File: src/rtl/cpu_pkg.sv
// Shared CPU-side types and constants for the memory port arbiter slice.
package cpu_pkg;

  typedef enum logic [1:0] {
    IDLE  = 2'd0,
    ISSUE = 2'd1,
    RESP  = 2'd2
  } arb_state_t;

  localparam logic PORT_CPU = 1'b0;
  localparam logic PORT_DMA = 1'b1;

endpackage

File: src/rtl/mem_port_arbiter_rr_pick2.sv
// Combinational two-way round-robin picker: the port that did not own the
// memory last wins a tie.
module rr_pick2
  import cpu_pkg::*;
(
  input  logic req0,
  input  logic req1,
  input  logic last_owner,
  output logic valid,
  output logic winner
);

  always_comb begin
    valid = req0 | req1;
    if (req0 && req1) begin
      winner = ~last_owner;
    end else if (req1) begin
      winner = PORT_DMA;
    end else begin
      winner = PORT_CPU;
    end
  end

endmodule

File: src/rtl/mem_port_arbiter.sv
// Two-port arbiter in front of the single-port synchronous memory: one access
// per three cycles, registered command, read data routed back with rvalid.
module mem_port_arbiter
  import cpu_pkg::*;
#(
  parameter int ADDR_W = 32,
  parameter int DATA_W = 32
) (
  input  logic                clk,
  input  logic                reset,
  input  logic                req0,
  input  logic                we0,
  input  logic [ADDR_W-1:0]   addr0,
  input  logic [DATA_W-1:0]   wdata0,
  input  logic [DATA_W/8-1:0] wstrb0,
  input  logic                req1,
  input  logic                we1,
  input  logic [ADDR_W-1:0]   addr1,
  input  logic [DATA_W-1:0]   wdata1,
  input  logic [DATA_W/8-1:0] wstrb1,
  output logic                gnt0,
  output logic                gnt1,
  output logic                rvalid0,
  output logic                rvalid1,
  output logic [DATA_W-1:0]   rdata0,
  output logic [DATA_W-1:0]   rdata1,
  output logic                mem_en,
  output logic                mem_we,
  output logic [ADDR_W-1:0]   mem_addr,
  output logic [DATA_W-1:0]   mem_wdata,
  output logic [DATA_W/8-1:0] mem_wstrb,
  input  logic [DATA_W-1:0]   mem_rdata
);

  localparam int STRB_W = DATA_W / 8;

  arb_state_t state;
  logic       owner;
  logic       last_owner;
  logic       pick_valid;
  logic       pick_winner;
  logic       grant;

  rr_pick2 u_pick (
    .req0       (req0),
    .req1       (req1),
    .last_owner (last_owner),
    .valid      (pick_valid),
    .winner     (pick_winner)
  );

  // Grants are only offered from IDLE and are masked while reset is held.
  assign grant = (state == IDLE) && pick_valid && !reset;
  assign gnt0  = grant && (pick_winner == PORT_CPU);
  assign gnt1  = grant && (pick_winner == PORT_DMA);

  assign rdata0 = mem_rdata;
  assign rdata1 = mem_rdata;

  always_ff @(posedge clk or posedge reset) begin
    if (reset) begin
      state      <= IDLE;
      owner      <= PORT_CPU;
      last_owner <= PORT_DMA;
      mem_en     <= 1'b0;
      mem_we     <= 1'b0;
      mem_addr   <= '0;
      mem_wdata  <= '0;
      mem_wstrb  <= '0;
      rvalid0    <= 1'b0;
      rvalid1    <= 1'b0;
    end else begin
      rvalid0 <= 1'b0;
      rvalid1 <= 1'b0;
      case (state)
        IDLE: begin
          if (pick_valid) begin
            owner     <= pick_winner;
            mem_en    <= 1'b1;
            mem_we    <= (pick_winner == PORT_DMA) ? we1    : we0;
            mem_addr  <= (pick_winner == PORT_DMA) ? addr1  : addr0;
            mem_wdata <= (pick_winner == PORT_DMA) ? wdata1 : wdata0;
            mem_wstrb <= (pick_winner == PORT_DMA) ? wstrb1 : wstrb0;
            state     <= ISSUE;
          end
        end
        // --- ISSUE -> RESP: memory samples the command at this edge
        ISSUE: begin
          mem_en  <= 1'b0;
          mem_we  <= 1'b0;
          rvalid0 <= (owner == PORT_CPU);
          rvalid1 <= (owner == PORT_DMA);
          state   <= RESP;
        end
        // --- RESP -> IDLE: read data is on mem_rdata during RESP
        RESP: begin
          last_owner <= owner;
          state      <= IDLE;
        end
        default: state <= IDLE;
      endcase
    end
  end

  logic [STRB_W-1:0] unused_strb_w;
  assign unused_strb_w = '0;

endmodule

File: config.mk
export PLATFORM = ihp-sg13g2
export DESIGN_NAME = mem_port_arbiter
export DESIGN_NICKNAME = d
export VERILOG_FILES = /design/src/rtl/cpu_pkg.sv /design/src/rtl/mem_port_arbiter_rr_pick2.sv /design/src/rtl/mem_port_arbiter.sv
export SDC_FILE = /design/constraint.sdc
export NUM_CORES = 1
export LEC_CHECK = 0
export BUFFER_PORTS_ARGS = -buffer_cell sg13g2_buf_2
export CAP_MARGIN = 20
export CORE_MARGIN = 30
export CORE_UTILIZATION = 45
export CTS_CLUSTER_SIZE = 4
export DETAILED_ROUTE_END_ITERATION = 8
export GPL_TIMING_DRIVEN = 0
export PLACE_DENSITY = 0.82
export SETUP_SLACK_MARGIN = 0.2
export SLEW_MARGIN = 40
export SYNTH_ARGS = -nofsm -noshare
export SYNTH_HDL_FRONTEND = slang
export SYNTH_SLANG_ARGS = --single-unit
export TNS_END_PERCENT = 50
File: constraint.sdc
create_clock -name clk -period 1.9 [get_ports clk]
set_input_delay 0.19 -clock clk [delete_from_list [all_inputs] [get_ports clk]]
set_output_delay 0.19 -clock clk [all_outputs]
set_load 0.02 [all_outputs]
# Word-level counts from Yosys, hierarchy flattened
# Index checks and enable logic that the tools add are counted.
dict set report totals {
  ff_bits 76
  latchBits 0
  ram_bits 0
  mem_bits_ro 0
  out_inout_bits 138
  wordCells 41
  n_memories 0
}
dict set report op_classes {
  n_addsub 0
  n_mul 0
  div_mod_pow 0
  n_lt_le_gt_ge 0
  n_eq_ne 3
  shifts 0
  muxes 14
  n_bitwise 4
  reduce_logical 10
}
# op count
set op_table {}
lappend op_table {{32-bit 2-to-1 mux} 2}
lappend op_table {{1-bit 2-to-1 mux} 7}
lappend op_table {{1-bit logical AND} 5}
lappend op_table {{4-bit 2-to-1 mux} 1}
lappend op_table {{1-bit case mux with 2 select lines} 2}
lappend op_table {{2-bit case mux with 2 select lines} 1}
lappend op_table {{2-bit AND reduction} 2}
lappend op_table {{1-bit NOT} 3}
lappend op_table {{2-bit by 1-bit == test with 1-bit output, second input constant} 1}
lappend op_table {{2-bit == test, second input constant} 1}
lappend op_table {{2-bit logical NOT} 1}
lappend op_table {{2-bit 2-to-1 mux} 1}
lappend op_table {{2-bit != test, second input constant} 1}
lappend op_table {{2-bit nonzero test} 1}
lappend op_table {{1-bit logical NOT} 1}
lappend op_table {{1-bit OR} 1}

# Depth between registers and ports, before layout
# Gate-level depths: netlist of run 1.
dict set report logic_depth {
  ltp_word 5
  mapped_depth 7
}

# Modules after synthesis
# Synthesis of run 1 repeated with hierarchy kept, for this count alone.
dict set report hier_totals {
  hier_cells 317
  area_unflattened_um2 7224.9
}
# module n_inst cells_per_inst area_each_um2 seq_area_each_um2
set modules_own_cells {}
lappend modules_own_cells {mem_port_arbiter 1 314 7201.4 3723.1}
lappend modules_own_cells {rr_pick2 1 3 23.6 0.0}

# Worst setup path after synthesis of run 1
# Ideal clock, no wire load.
dict set report synth_timing {
  kind {reg2out}
  startpoint {register last_owner}
  endpoint {output port gnt1}
  arrival_ps 750
  required_time_ps 1710
  path_slack_ps 960
  path_stages_with_launch 7
  path_buffers 2
  path_cell_list {dfrbpq_1 -> nand2b_2 -> and2_2 -> buf_16 -> buf_16 -> nand2_2 -> nor2_1}
}
dict set report synth_via {
  elab_chain_len 3
}
# element line
set synth_lines {}
lappend synth_lines {{from (decl)} mem_port_arbiter.sv:39} ;# logic last_owner;
lappend synth_lines {{from (signal assigned)} mem_port_arbiter.sv:97} ;# last_owner <= owner;
lappend synth_lines {{1-bit NOT} mem_port_arbiter_rr_pick2.sv:16} ;# winner = ~last_owner;
lappend synth_lines {{1-bit 2-to-1 mux} mem_port_arbiter_rr_pick2.sv:15} ;# if (req0 && req1) begin
lappend synth_lines {{1-bit logical AND} mem_port_arbiter.sv:55} ;# assign gnt1 = grant && (pick_winner == PORT_DMA);
lappend synth_lines {{to (decl)} mem_port_arbiter.sv:22} ;# output logic gnt1,
# No other way between the ends.

# Worst setup path after layout of run 1
dict set report layout_timing {
  startpoint {register last_owner}
  endpoint {output port gnt0}
}
dict set report layout_via {
  elab_chain_len 4
}
# element line
set layout_lines {}
lappend layout_lines {{1-bit NOT} mem_port_arbiter_rr_pick2.sv:16}
lappend layout_lines {{1-bit 2-to-1 mux} mem_port_arbiter_rr_pick2.sv:15}
lappend layout_lines {{1-bit NOT} mem_port_arbiter.sv:54} ;# assign gnt0 = grant && (pick_winner == PORT_CPU);
lappend layout_lines {{1-bit logical AND} mem_port_arbiter.sv:54}
lappend layout_lines {{to (decl)} mem_port_arbiter.sv:21} ;# output logic gnt0,
# No other way between the ends.

==> summary.txt, run 1 <==
Routing
  • Total wire length: approximately 28000 µm
  • Metal2 WL: 14300 µm
  • DR WL/cell: 34.0 µm
  • DRT Pass-1 Iters: 4
  • # DRC: 0
  • Metal4 WL: 844 µm
  • Total number of vias: around 4300
  • ANT nets after route: 0
  • DR vias/cell: about 5.3
  • Routed Metal3 length: 12600 µm
  • DRT iter0 DRCs: 203

Cells and area
  • Final core occ: 0.646
  • Final #Nets: around 990
  • Antenna diode count: 0
  • Fraction of layout cells with a size suffix above 1: 0.496
  • Area delta synth->final: 41.9%
  • Fin area: between 10000 and 15000 µm²

Timing
  • Tmin final: 1.55 ns
  • Final hold violations: 0
  • Max-fanout violation count: 1
  • Fmax: approximately 650 MHz
  • Final Setup Violations: 0
  • Worst Tran Pin Value: between 0.3 and 0.4 ns
  • RSZ-0062 raised after global routing: false
  • Post-route setup slack: ~0.35 ns
  • Post-route clock period utilization: 0.816
  • Clk_skew: ~0.0054 ns
  • Final TNS setup: 0 ns
  • Max-slew headroom: 0.871
  • Slew Viols, Final: 0

CTS
  • CTS Sinks: 76
  • H-tree depth: 4
  • CTS Buf Count: 17
  • Clk pin slew, worst setup/hold paths: 0.04 ns
  • Longest Clk Path Bufs: 2
  • Skew-Pair Late Insertion Delay: roughly 0.33 ns
  • Post-CTS setup buffer count: 0
  • Clock root buffer: buf_4
  • CTS tree: built

Die
  • Std-Cell Rows: 35
  • # Taps: 0
  • Chip height: a little under 200 µm
  • Die X-Extent: roughly 190 µm
  • Die area: roughly 37000 µm²
  • Core area: around 18000 µm²
  • Ports: roughly 310
  • Initial core utilization: 0.455

Synth
  • Mapped cell area: ~8000 µm²
  • Yosys cell types: 24
  • Post-synth net total: between 600 and 700
  • Cell count after synthesis: ~470
  • Syn Area/Cell: approximately 17 µm²
  • Sequential share of the synthesized area: 0.465
  • #FFs+latches synth: 76
  • Synth warnings: 1

Pwr
  • Pwr Density: just over 700 nW/µm²
  • Static Leak: approximately 500 nW
  • Peak VDD IR: ~15000 µV
  • Total power: between 8 and 9 mW

GRT
  • Global-route wire length before repair: ~38000 µm
  • Overflow after GRT: 0
  • Largest net degree at the start of global routing: 17
  • GRT Total Usage: 0.0966
  • Vias in the first global route: ~4500
  • Initial antenna violation count: 0

Worst setup path
  • Most frequent CP cell: buf_16
  • Cells along the critical path: nand2b_2, and2_2, buf_16, buf_16, buf_1, nor3_2, buf_2
  • Critical-path top delay cell: buf_1
  • Setup CP Type: flip-flop to output port
  • Crit-path max cell delay: between 0.2 and 0.25 ns
  • Crit start category: flip-flop
  • Worst EP arrival: about 1.4 ns
  • Req. time, crit path: ~1.7 ns
  • CP Max Fanout: 8
  • CP Capture Type: output port

Run
  • Max Cap Viol: 0

Min path
  • HP Class: input pin to flip-flop

Place
  • Placed Area: 10800 µm²
  • Minimum setup slack after placement: between 0.08 and 0.09 ns
  • GPL Wtd Cong: 0.659
  • HPWL after DPL: 24100 µm
  • Count of input and output buffers: 279

Run status
  • Status: finished with violations
  • Failing checks: fanout limit
cells by family (layout without fill, tap and decap cells):
family,Yosys count,count (layout),share of synthesized area
buffers and inverters,166,514,0.229
AO/OA/AOI/OAI,138,138,0.217
AND/OR/NAND/NOR,88,88,0.0868
flip-flops,76,76,0.465
multiplexers,1,1,0.00227
cell usage in the layout (no fill, tap or decap):
cell type	n
buf_2	286
inv_2	1
nand2_2	2
inv_1	74
and2_2	1
dfrbpq_1	76
a21oi_2	67
nor2b_1	1
and2_1	2
nand2b_1	1
nor3_1	1
nor2_1	4
nand2b_2	2
buf_8	23
a22oi_1	68
nand2_1	68
a21oi_1	1
dlygate4sd3_1	6
buf_16	16
buf_1	104
nor3_2	1
o21ai_1	2
buf_4	4
nand3_1	3
mux2_1	1
nor2_2	2
critical path, delay by kind of cell (launching register included):
kind	cells	cell delay [ns]
DFF	1	0.18
buffers and inverters	4	0.52
and+or+nand+nor	3	0.33
flip-flops by register name, summed over array words and instances (netlist names):
signal	flops
state	2
rvalid0	1
mem_en	1
last_owner	1
mem_addr	32
owner	1
rvalid1	1
mem_wdata	32
mem_we	1
mem_wstrb	4
repair_timing:
| item | CTS | global route |
|---|---|---|
| hold endpoints to repair | 0 | 6 |
| gates resized for setup | 1 | 1 |
| hold buffers | 0 | 6 |
| setup endpoints to repair | 3 | 1 |
| pin swaps | 0 | 0 |
stage by stage:
stage	cells	hold slack, ns
final	817	0.0241
after global routing	817	0.000289
after CTS	811	0.00850
after detailed placement	790	0.259
after global placement	748	0.258
after floorplan	469	0.254
power by group:
| group | total (mW) | switching [mW] | internal [mW] |
|---|---|---|---|
| registers | 3.48 | 0.241 | 3.24 |
| clock network | 1.07 | 0.430 | 0.640 |
| logic | 3.48 | 1.88 | 1.61 |
| total | 8.03 | 2.55 | 5.49 |
worst paths after layout:
| path | startpoint | end | slack, ns | depth (start not counted) |
|---|---|---|---|---|
| worst max-delay path | last_owner | gnt0 | 0.35 | 7 |
| worst min-delay path | wdata0[28] | mem_wdata[28] | 0.02 | 3 |
| worst max register to register | state[1] | mem_wdata[6] | 0.46 | 8 |
| worst min register to register | owner | rvalid1 | 0.27 | 1 |
| max in group asynchronous | reset | mem_we | 0.88 | 6 |
| min in group asynchronous | reset | mem_wdata[23] | 0.25 | 3 |
per-layer routing:
layer | up-vias | global-route usage | share of wire
Metal1 | 2239 | - | -
Metal2 | 1966 | 0.234 | 0.52
Metal3 | 94 | 0.156 | 0.45
Metal4 | 0 | 0.00613 | 0.030
Metal5 | - | 0 | 0
cell usage after synthesis:
| library cell | count | area share |
|---|---|---|
| nor2_1 | 4 | 0.0036 |
| a21oi_1 | 1 | 0.0011 |
| buf_2 | 5 | 0.0057 |
| and2_1 | 2 | 0.0023 |
| and2_2 | 1 | 0.0014 |
| buf_1 | 64 | 0.058 |
| nor3_1 | 1 | 0.0011 |
| nand3_1 | 3 | 0.0034 |
| nor2_2 | 2 | 0.0027 |
| mux2_1 | 1 | 0.0023 |
| nand2_1 | 68 | 0.062 |
| buf_16 | 16 | 0.091 |
| dfrbpq_1 | 76 | 0.47 |
| nand2_2 | 2 | 0.0027 |
| nand2b_1 | 1 | 0.0011 |
| inv_1 | 71 | 0.048 |
| buf_8 | 7 | 0.021 |
| buf_4 | 3 | 0.0054 |
| nor3_2 | 1 | 0.0020 |
| nor2b_1 | 1 | 0.0011 |
| o21ai_1 | 2 | 0.0023 |
| a22oi_1 | 68 | 0.092 |
| nand2b_2 | 2 | 0.0036 |
| a21oi_2 | 67 | 0.12 |
area by class of cell:
cell class / instances / area [µm²]
fillers: 867 / 6230
flip-flops and latches: 76 / 3720
repair buffers: 327 / 2940
multi-input cells: 227 / 2450
plain buffers: 95 / 1440
clock buffers: 17 / 392
inverters: 71 / 388
clock inverters: 4 / 21.8
No activity file was read; power rests on OpenSTA's default activity.
==> run 2, diff against run 1 <==
==> constraint.sdc (replaced) <==
create_clock -name clk -period 1.5 [get_ports clk]
set_input_delay 0.15 -clock clk [delete_from_list [all_inputs] [get_ports clk]]
set_output_delay 0.15 -clock clk [all_outputs]
set_load 0.02 [all_outputs]
==> summary.txt, run 2 (same netlist as run 1, synthesis figures left out) <==
Die
  • Std-Cell Rows: 35
  • # Taps: 0
  • Die area: 37400 µm²
  • Chip height: about 190 µm
  • Die X-Extent: just under 200 µm
  • Core area: roughly 18000 µm²
  • Initial core utilization: 0.455
  • Ports: around 310

Timing
  • Max-fanout violation count: 1
  • Final Setup Violations: 0
  • Clk_skew: around 0.0074 ns
  • RSZ-0062 raised after global routing: true
  • Max-slew headroom: 0.893
  • Tmin final: approximately 1.3 ns
  • Fmax: just under 800 MHz
  • Post-route clock period utilization: 0.866
  • Final hold violations: 0
  • Slew Viols, Final: 0
  • Worst Tran Pin Value: approximately 0.27 ns

CTS
  • H-tree depth: 4
  • CTS tree: built
  • Skew-Pair Late Insertion Delay: approximately 0.33 ns
  • CTS Sinks: 76
  • Clock root buffer: buf_4
  • Clk pin slew, worst setup/hold paths: ~0.030 ns
  • CTS Buf Count: 17
  • Longest Clk Path Bufs: 2

Worst setup path
  • Cells along the critical path: nor2_2, nand2b_2, buf_8, buf_16, buf_16, nor3_2, buf_2
  • CP Capture Type: output port
  • Crit path from: state[0]
  • Crit start category: flip-flop
  • Worst EP arrival: ~1.2 ns
  • Setup CP Type: flip-flop to output port
  • Most frequent CP cell: buf_16
  • CP Max Fanout: 3
  • R2r startpoint: last_owner
  • Top delay family on crit path: buffers and inverters
  • WP buf/inv: 4
  • Req. time, crit path: approximately 1.4 ns
  • Critical-path top delay cell: dfrbpq_2
  • Flop-to-flop setup slack: approximately 0.23 ns
  • Crit-path max cell delay: 0.19 ns

GRT
  • Largest net degree at the start of global routing: 17
  • Overflow after GRT: 0
  • Metal4 usage: 0.00758
  • Vias in the first global route: 4980
  • GRT Total Usage: 0.107
  • Global-route wire length before repair: ~42000 µm
  • Grt Metal2 use: 0.269
  • Metal3 usage: 0.164
  • Top Usage Layer GRT: Metal2
  • Initial antenna violation count: 0

Place
  • Placed Area: between 10000 and 15000 µm²
  • GPL Wtd Cong: 0.659
  • HPWL after DPL: between 20000 and 25000 µm
  • Inst Count DP: 790
  • Count of input and output buffers: between 200 and 300

Pwr
  • Static Leak: 436 nW
  • Peak VDD IR: 33400 µV
  • Pwr Density: roughly 820 nW/µm²

Routing
  • DR vias/cell: between 5 and 6
  • DRT iter0 DRCs: 413
  • DRT Pass-1 Iters: 5
  • DR WL/cell: around 36 µm
  • Metal2 WL: approximately 17000 µm
  • # DRC: 0
  • Metal4 WL: 1940 µm
  • Total number of vias: 5197
  • Routed Metal3 length: 13800 µm
  • ANT nets after route: 0
  • Total wire length: roughly 33000 µm

Run status
  • Status: finished with violations
  • Failing checks: fanout limit

Cells and area
  • Fraction of layout cells with a size suffix above 1: 0.461
  • Final #Nets: between 1000 and 1500
  • Area delta synth->final: 63.8%
  • Fin area: 13100 µm²
  • Antenna diode count: 0
  • Layout Cells excl Fill: roughly 920
  • Leading cell types in the layout, fill and taps excluded: buf_2 (296), buf_1 (102), dlygate4sd3_1 (96), inv_1 (74), dfrbpq_1 (74)
  • Commonest non-fill, non-tap cell in the layout: buf_2
  • Largest registers: mem_addr (32), mem_wdata (32), mem_wstrb (4)

Run
  • Max Cap Viol: 0

Min path
  • Min-delay src: wdata1[7]
  • HP Class: input pin to flip-flop
## run 2: cell type report
class / instances / area, µm²
flip-flops and latches: 76 / 3730
clock buffers: 17 / 392
plain buffers: 95 / 1480
inverters: 71 / 388
fillers: 704 / 4470
multi-input cells: 227 / 2460
clock inverters: 4 / 21.8
repair buffers: 432 / 4660
## run 2: where the power goes
group / switching (mW) / total (mW) / internal, mW
registers: 0.323 / 4.43 / 4.11
logic: 2.57 / 4.90 / 2.33
clock network: 0.546 / 1.36 / 0.811
## run 2: worst paths after layout
kind / to / depth (start not counted)
hold reg to reg: rvalid1 / 1
hold / removal: mem_wdata[7] / 3
min in group asynchronous: mem_wdata[23] / 3
setup reg to reg: mem_wdata[14] / 8
max in group asynchronous: mem_we / 6
setup / recovery: gnt0 / 7
## run 2: tightest hold or removal path, cell delays in order
cell and delay [ns]:
buf_2 0.06, a21oi_2 0.05, a22oi_1 0.05
## run 2: through the flow
| step | worst slack (ns) | utilization | setup TNS, ns | power (mW) | hold WS [ns] |
|---|---|---|---|---|---|
| floorplan | 0.481 | - | 0 | 7.17 | 0.254 |
| global placement | 0.123 | 0.599 | 0 | 8.57 | 0.258 |
| detailed placement | -0.273 | 0.617 | -11.74 | 8.91 | 0.259 |
| CTS | 0.181 | 0.719 | 0 | 10.5 | 0.000914 |
| global route | 0.121 | 0.746 | 0 | 11.2 | 0.0000489 |
| finish | 0.200 | 0.746 | 0 | 10.7 | 0.0146 |
## run 2: what timing repair did
item | CTS | global route
setup buffers | 10 | 5
hold buffers | 73 | 23
gates resized for setup | 16 | 15
endpoints found under the setup margin | 62 | 64
pin swaps | 2 | 3
endpoints found under the hold margin | 65 | 23
## run 2: layer usage
layer   vias up  part of all wire
Metal2     2497              0.52
Metal1     2447                 -
Metal4        2             0.059
Metal5        -           0.00033
Metal3      251              0.42
==> run 3, diff against run 2 <==
==> constraint.sdc (replaced) <==
create_clock -name clk -period 1.2 [get_ports clk]
set_input_delay 0.12 -clock clk [delete_from_list [all_inputs] [get_ports clk]]
set_output_delay 0.12 -clock clk [all_outputs]
set_load 0.02 [all_outputs]
==> summary.txt, run 3 (same netlist as run 1, synthesis figures left out) <==
Worst setup path
  • CP Max Fanout: 3
  • Critical register-to-register path endpoint: mem_wdata[7]
  • Flop-to-flop setup slack: -0.06 ns
  • Crit-path max cell delay: ~0.2 ns
  • Cells on worst reg2reg path: 12
  • Most frequent CP cell: buf_16
  • Setup CP Type: flip-flop to output port
  • Req. time, crit path: 1.08 ns
  • Crit start category: flip-flop
  • CP Capture Type: output port
  • Worst EP arrival: around 1.2 ns
  • Cells along the critical path: nand2b_2, and2_2, buf_16, buf_16, nand2_2, nor2_2, buf_8
  • R2r startpoint: state[0]
  • Critical-path top delay cell: dfrbpq_1

Pwr
  • Clock network fraction of total power: 0.113
  • Logic pwr share: 0.520
  • P_sw: around 4.7 mW
  • Pwr Density: 1010 nW/µm²
  • Switch share: 0.312
  • Seq pwr share: 0.366
  • Static Leak: between 300 and 400 nW
  • Total power: 15.2 mW
  • Peak VDD IR: 19200 µV
  • Internal: 10.5 mW

Min path
  • Hold EP: mem_en
  • WHS Path Cells: 5
  • HP Class: input pin to flip-flop
  • Min-delay src: req0

Routing
  • Total number of vias: between 5000 and 6000
  • DR vias/cell: 5.77
  • Total wire length: around 36000 µm
  • DRT Pass-1 Iters: 4
  • DRT iter0 DRCs: ~470
  • Metal2 WL: around 19000 µm
  • ANT nets after route: 0
  • # DRC: 0
  • DR WL/cell: between 30 and 40 µm
  • Metal4 WL: around 2800 µm
  • Routed Metal3 length: around 14000 µm

CTS
  • H-tree depth: 4
  • Clock root buffer: buf_4
  • Longest Clk Path Bufs: 2
  • CTS tree: built
  • CTS Sinks: 76
  • Clk pin slew, worst setup/hold paths: 0.03 ns
  • Skew-Pair Late Insertion Delay: around 0.33 ns
  • CTS Buf Count: 17

GRT
  • Overflow after GRT: 0
  • GRT Total Usage: 0.125
  • Vias in the first global route: roughly 5600
  • Largest net degree at the start of global routing: 17
  • Initial antenna violation count: 0
  • Global-route wire length before repair: ~49000 µm

Cells and area
  • Final #Nets: about 1200
  • Area of the multi-input gates: about 2500 µm²
  • Fraction of layout cells with a size suffix above 1: 0.471
  • Commonest non-fill, non-tap cell in the layout: buf_2
  • Largest registers: mem_addr (32), mem_wdata (32), mem_wstrb (4)
  • Antenna diode count: 0
  • Leading cell types in the layout, fill and taps excluded: buf_2 (286), dlygate4sd3_1 (138), buf_1 (92), inv_1 (74), dfrbpq_1 (74)
  • Reg area: 3730 µm²
  • Area delta synth->final: 88.3%
  • Final core occ: 0.857
  • Fin area: 15100 µm²
  • Fillers: 464

Timing
  • Fmax: 784 MHz
  • RSZ-0062 raised after global routing: true
  • Max-slew headroom: 0.901
  • Tmin final: ~1.3 ns
  • Clk_skew: between 0.005 and 0.006 ns
  • Final Setup Violations: 10
  • Final hold violations: 0
  • Slew Viols, Final: 0
  • Worst Tran Pin Value: ~0.25 ns
  • Post-route clock period utilization: 1.06
  • Max-fanout violation count: 1
  • Post-route setup slack: -0.0759 ns

Die
  • Core area: about 18000 µm²
  • Std-Cell Rows: 35
  • Die area: ~37000 µm²
  • Chip height: roughly 190 µm
  • Die X-Extent: roughly 190 µm
  • Initial core utilization: 0.455
  • Ports: about 310
  • # Taps: 0

Run status
  • Failing checks: fanout limit, setup timing
  • Status: finished with violations

Place
  • GPL Wtd Cong: 0.659
  • Placed Area: roughly 11000 µm²
  • Count of input and output buffers: 279
  • HPWL after DPL: 24100 µm

Run
  • Max Cap Viol: 0
## run 3: metrics by stage
stage,setup slack (ns),setup TNS [ns],cells,hold WS [ns]
floorplan,0.211,0,469,0.224
global placement,-0.147,-9.53,748,0.258
detailed placement,-0.543,-29.94,790,0.259
CTS,-0.0908,-0.382,969,0.0172
global route,-0.166,-1.42,981,0.128
finish,-0.0759,-0.429,981,0.140
## run 3: layout make-up
type | count | area share
Timing Repair Buffer | 491 | 0.424
Sequential cell | 76 | 0.247
Inverter | 71 | 0.0258
Multi-Input combinational cell | 227 | 0.165
Clock inverter | 4 | 0.00144
Buffer | 95 | 0.111
Clock buffer | 17 | 0.0260
## run 3: routing by layer
metal   global-route usage  part of all wire
Metal4              0.0197             0.078
Metal3               0.173              0.39
Metal2               0.325              0.53
Metal5                   0                 0
## run 3: how the worst max path moves through the flow
stage	depth (start not counted)	endpoint	from
finish	7	gnt1	last_owner
global route	7	gnt1	last_owner
CTS	7	gnt0	state[1]
detailed placement	9	mem_wdata[0]	req1
global placement	2	mem_wdata[28]	reset
floorplan	1	last_owner	reset
## run 3: repair_timing
action	4_1_cts	5_1_grt
pin swaps	22	38
hold buffers	137	1
resized for setup	123	30
endpoints found under the setup margin	71	79
setup buffers	21	11
endpoints found under the hold margin	69	1
## run 3: worst max-delay path, delay by kind of cell (launching register included)
family | cells | cell delay, ns
flops | 1 | 0.20
simple gates | 4 | 0.39
buf+inv | 3 | 0.24
## run 3: power by group through the flow
stage | Clock (mW) | Sequential, mW | Combinational, mW
after floorplan | 0 | 6.16 | 2.81
after global placement | 0 | 5.52 | 5.19
after detailed placement | 0 | 5.54 | 5.60
after CTS | 1.72 | 5.52 | 7.38
after global routing | 1.84 | 5.64 | 8.35
final | 1.73 | 5.57 | 7.92
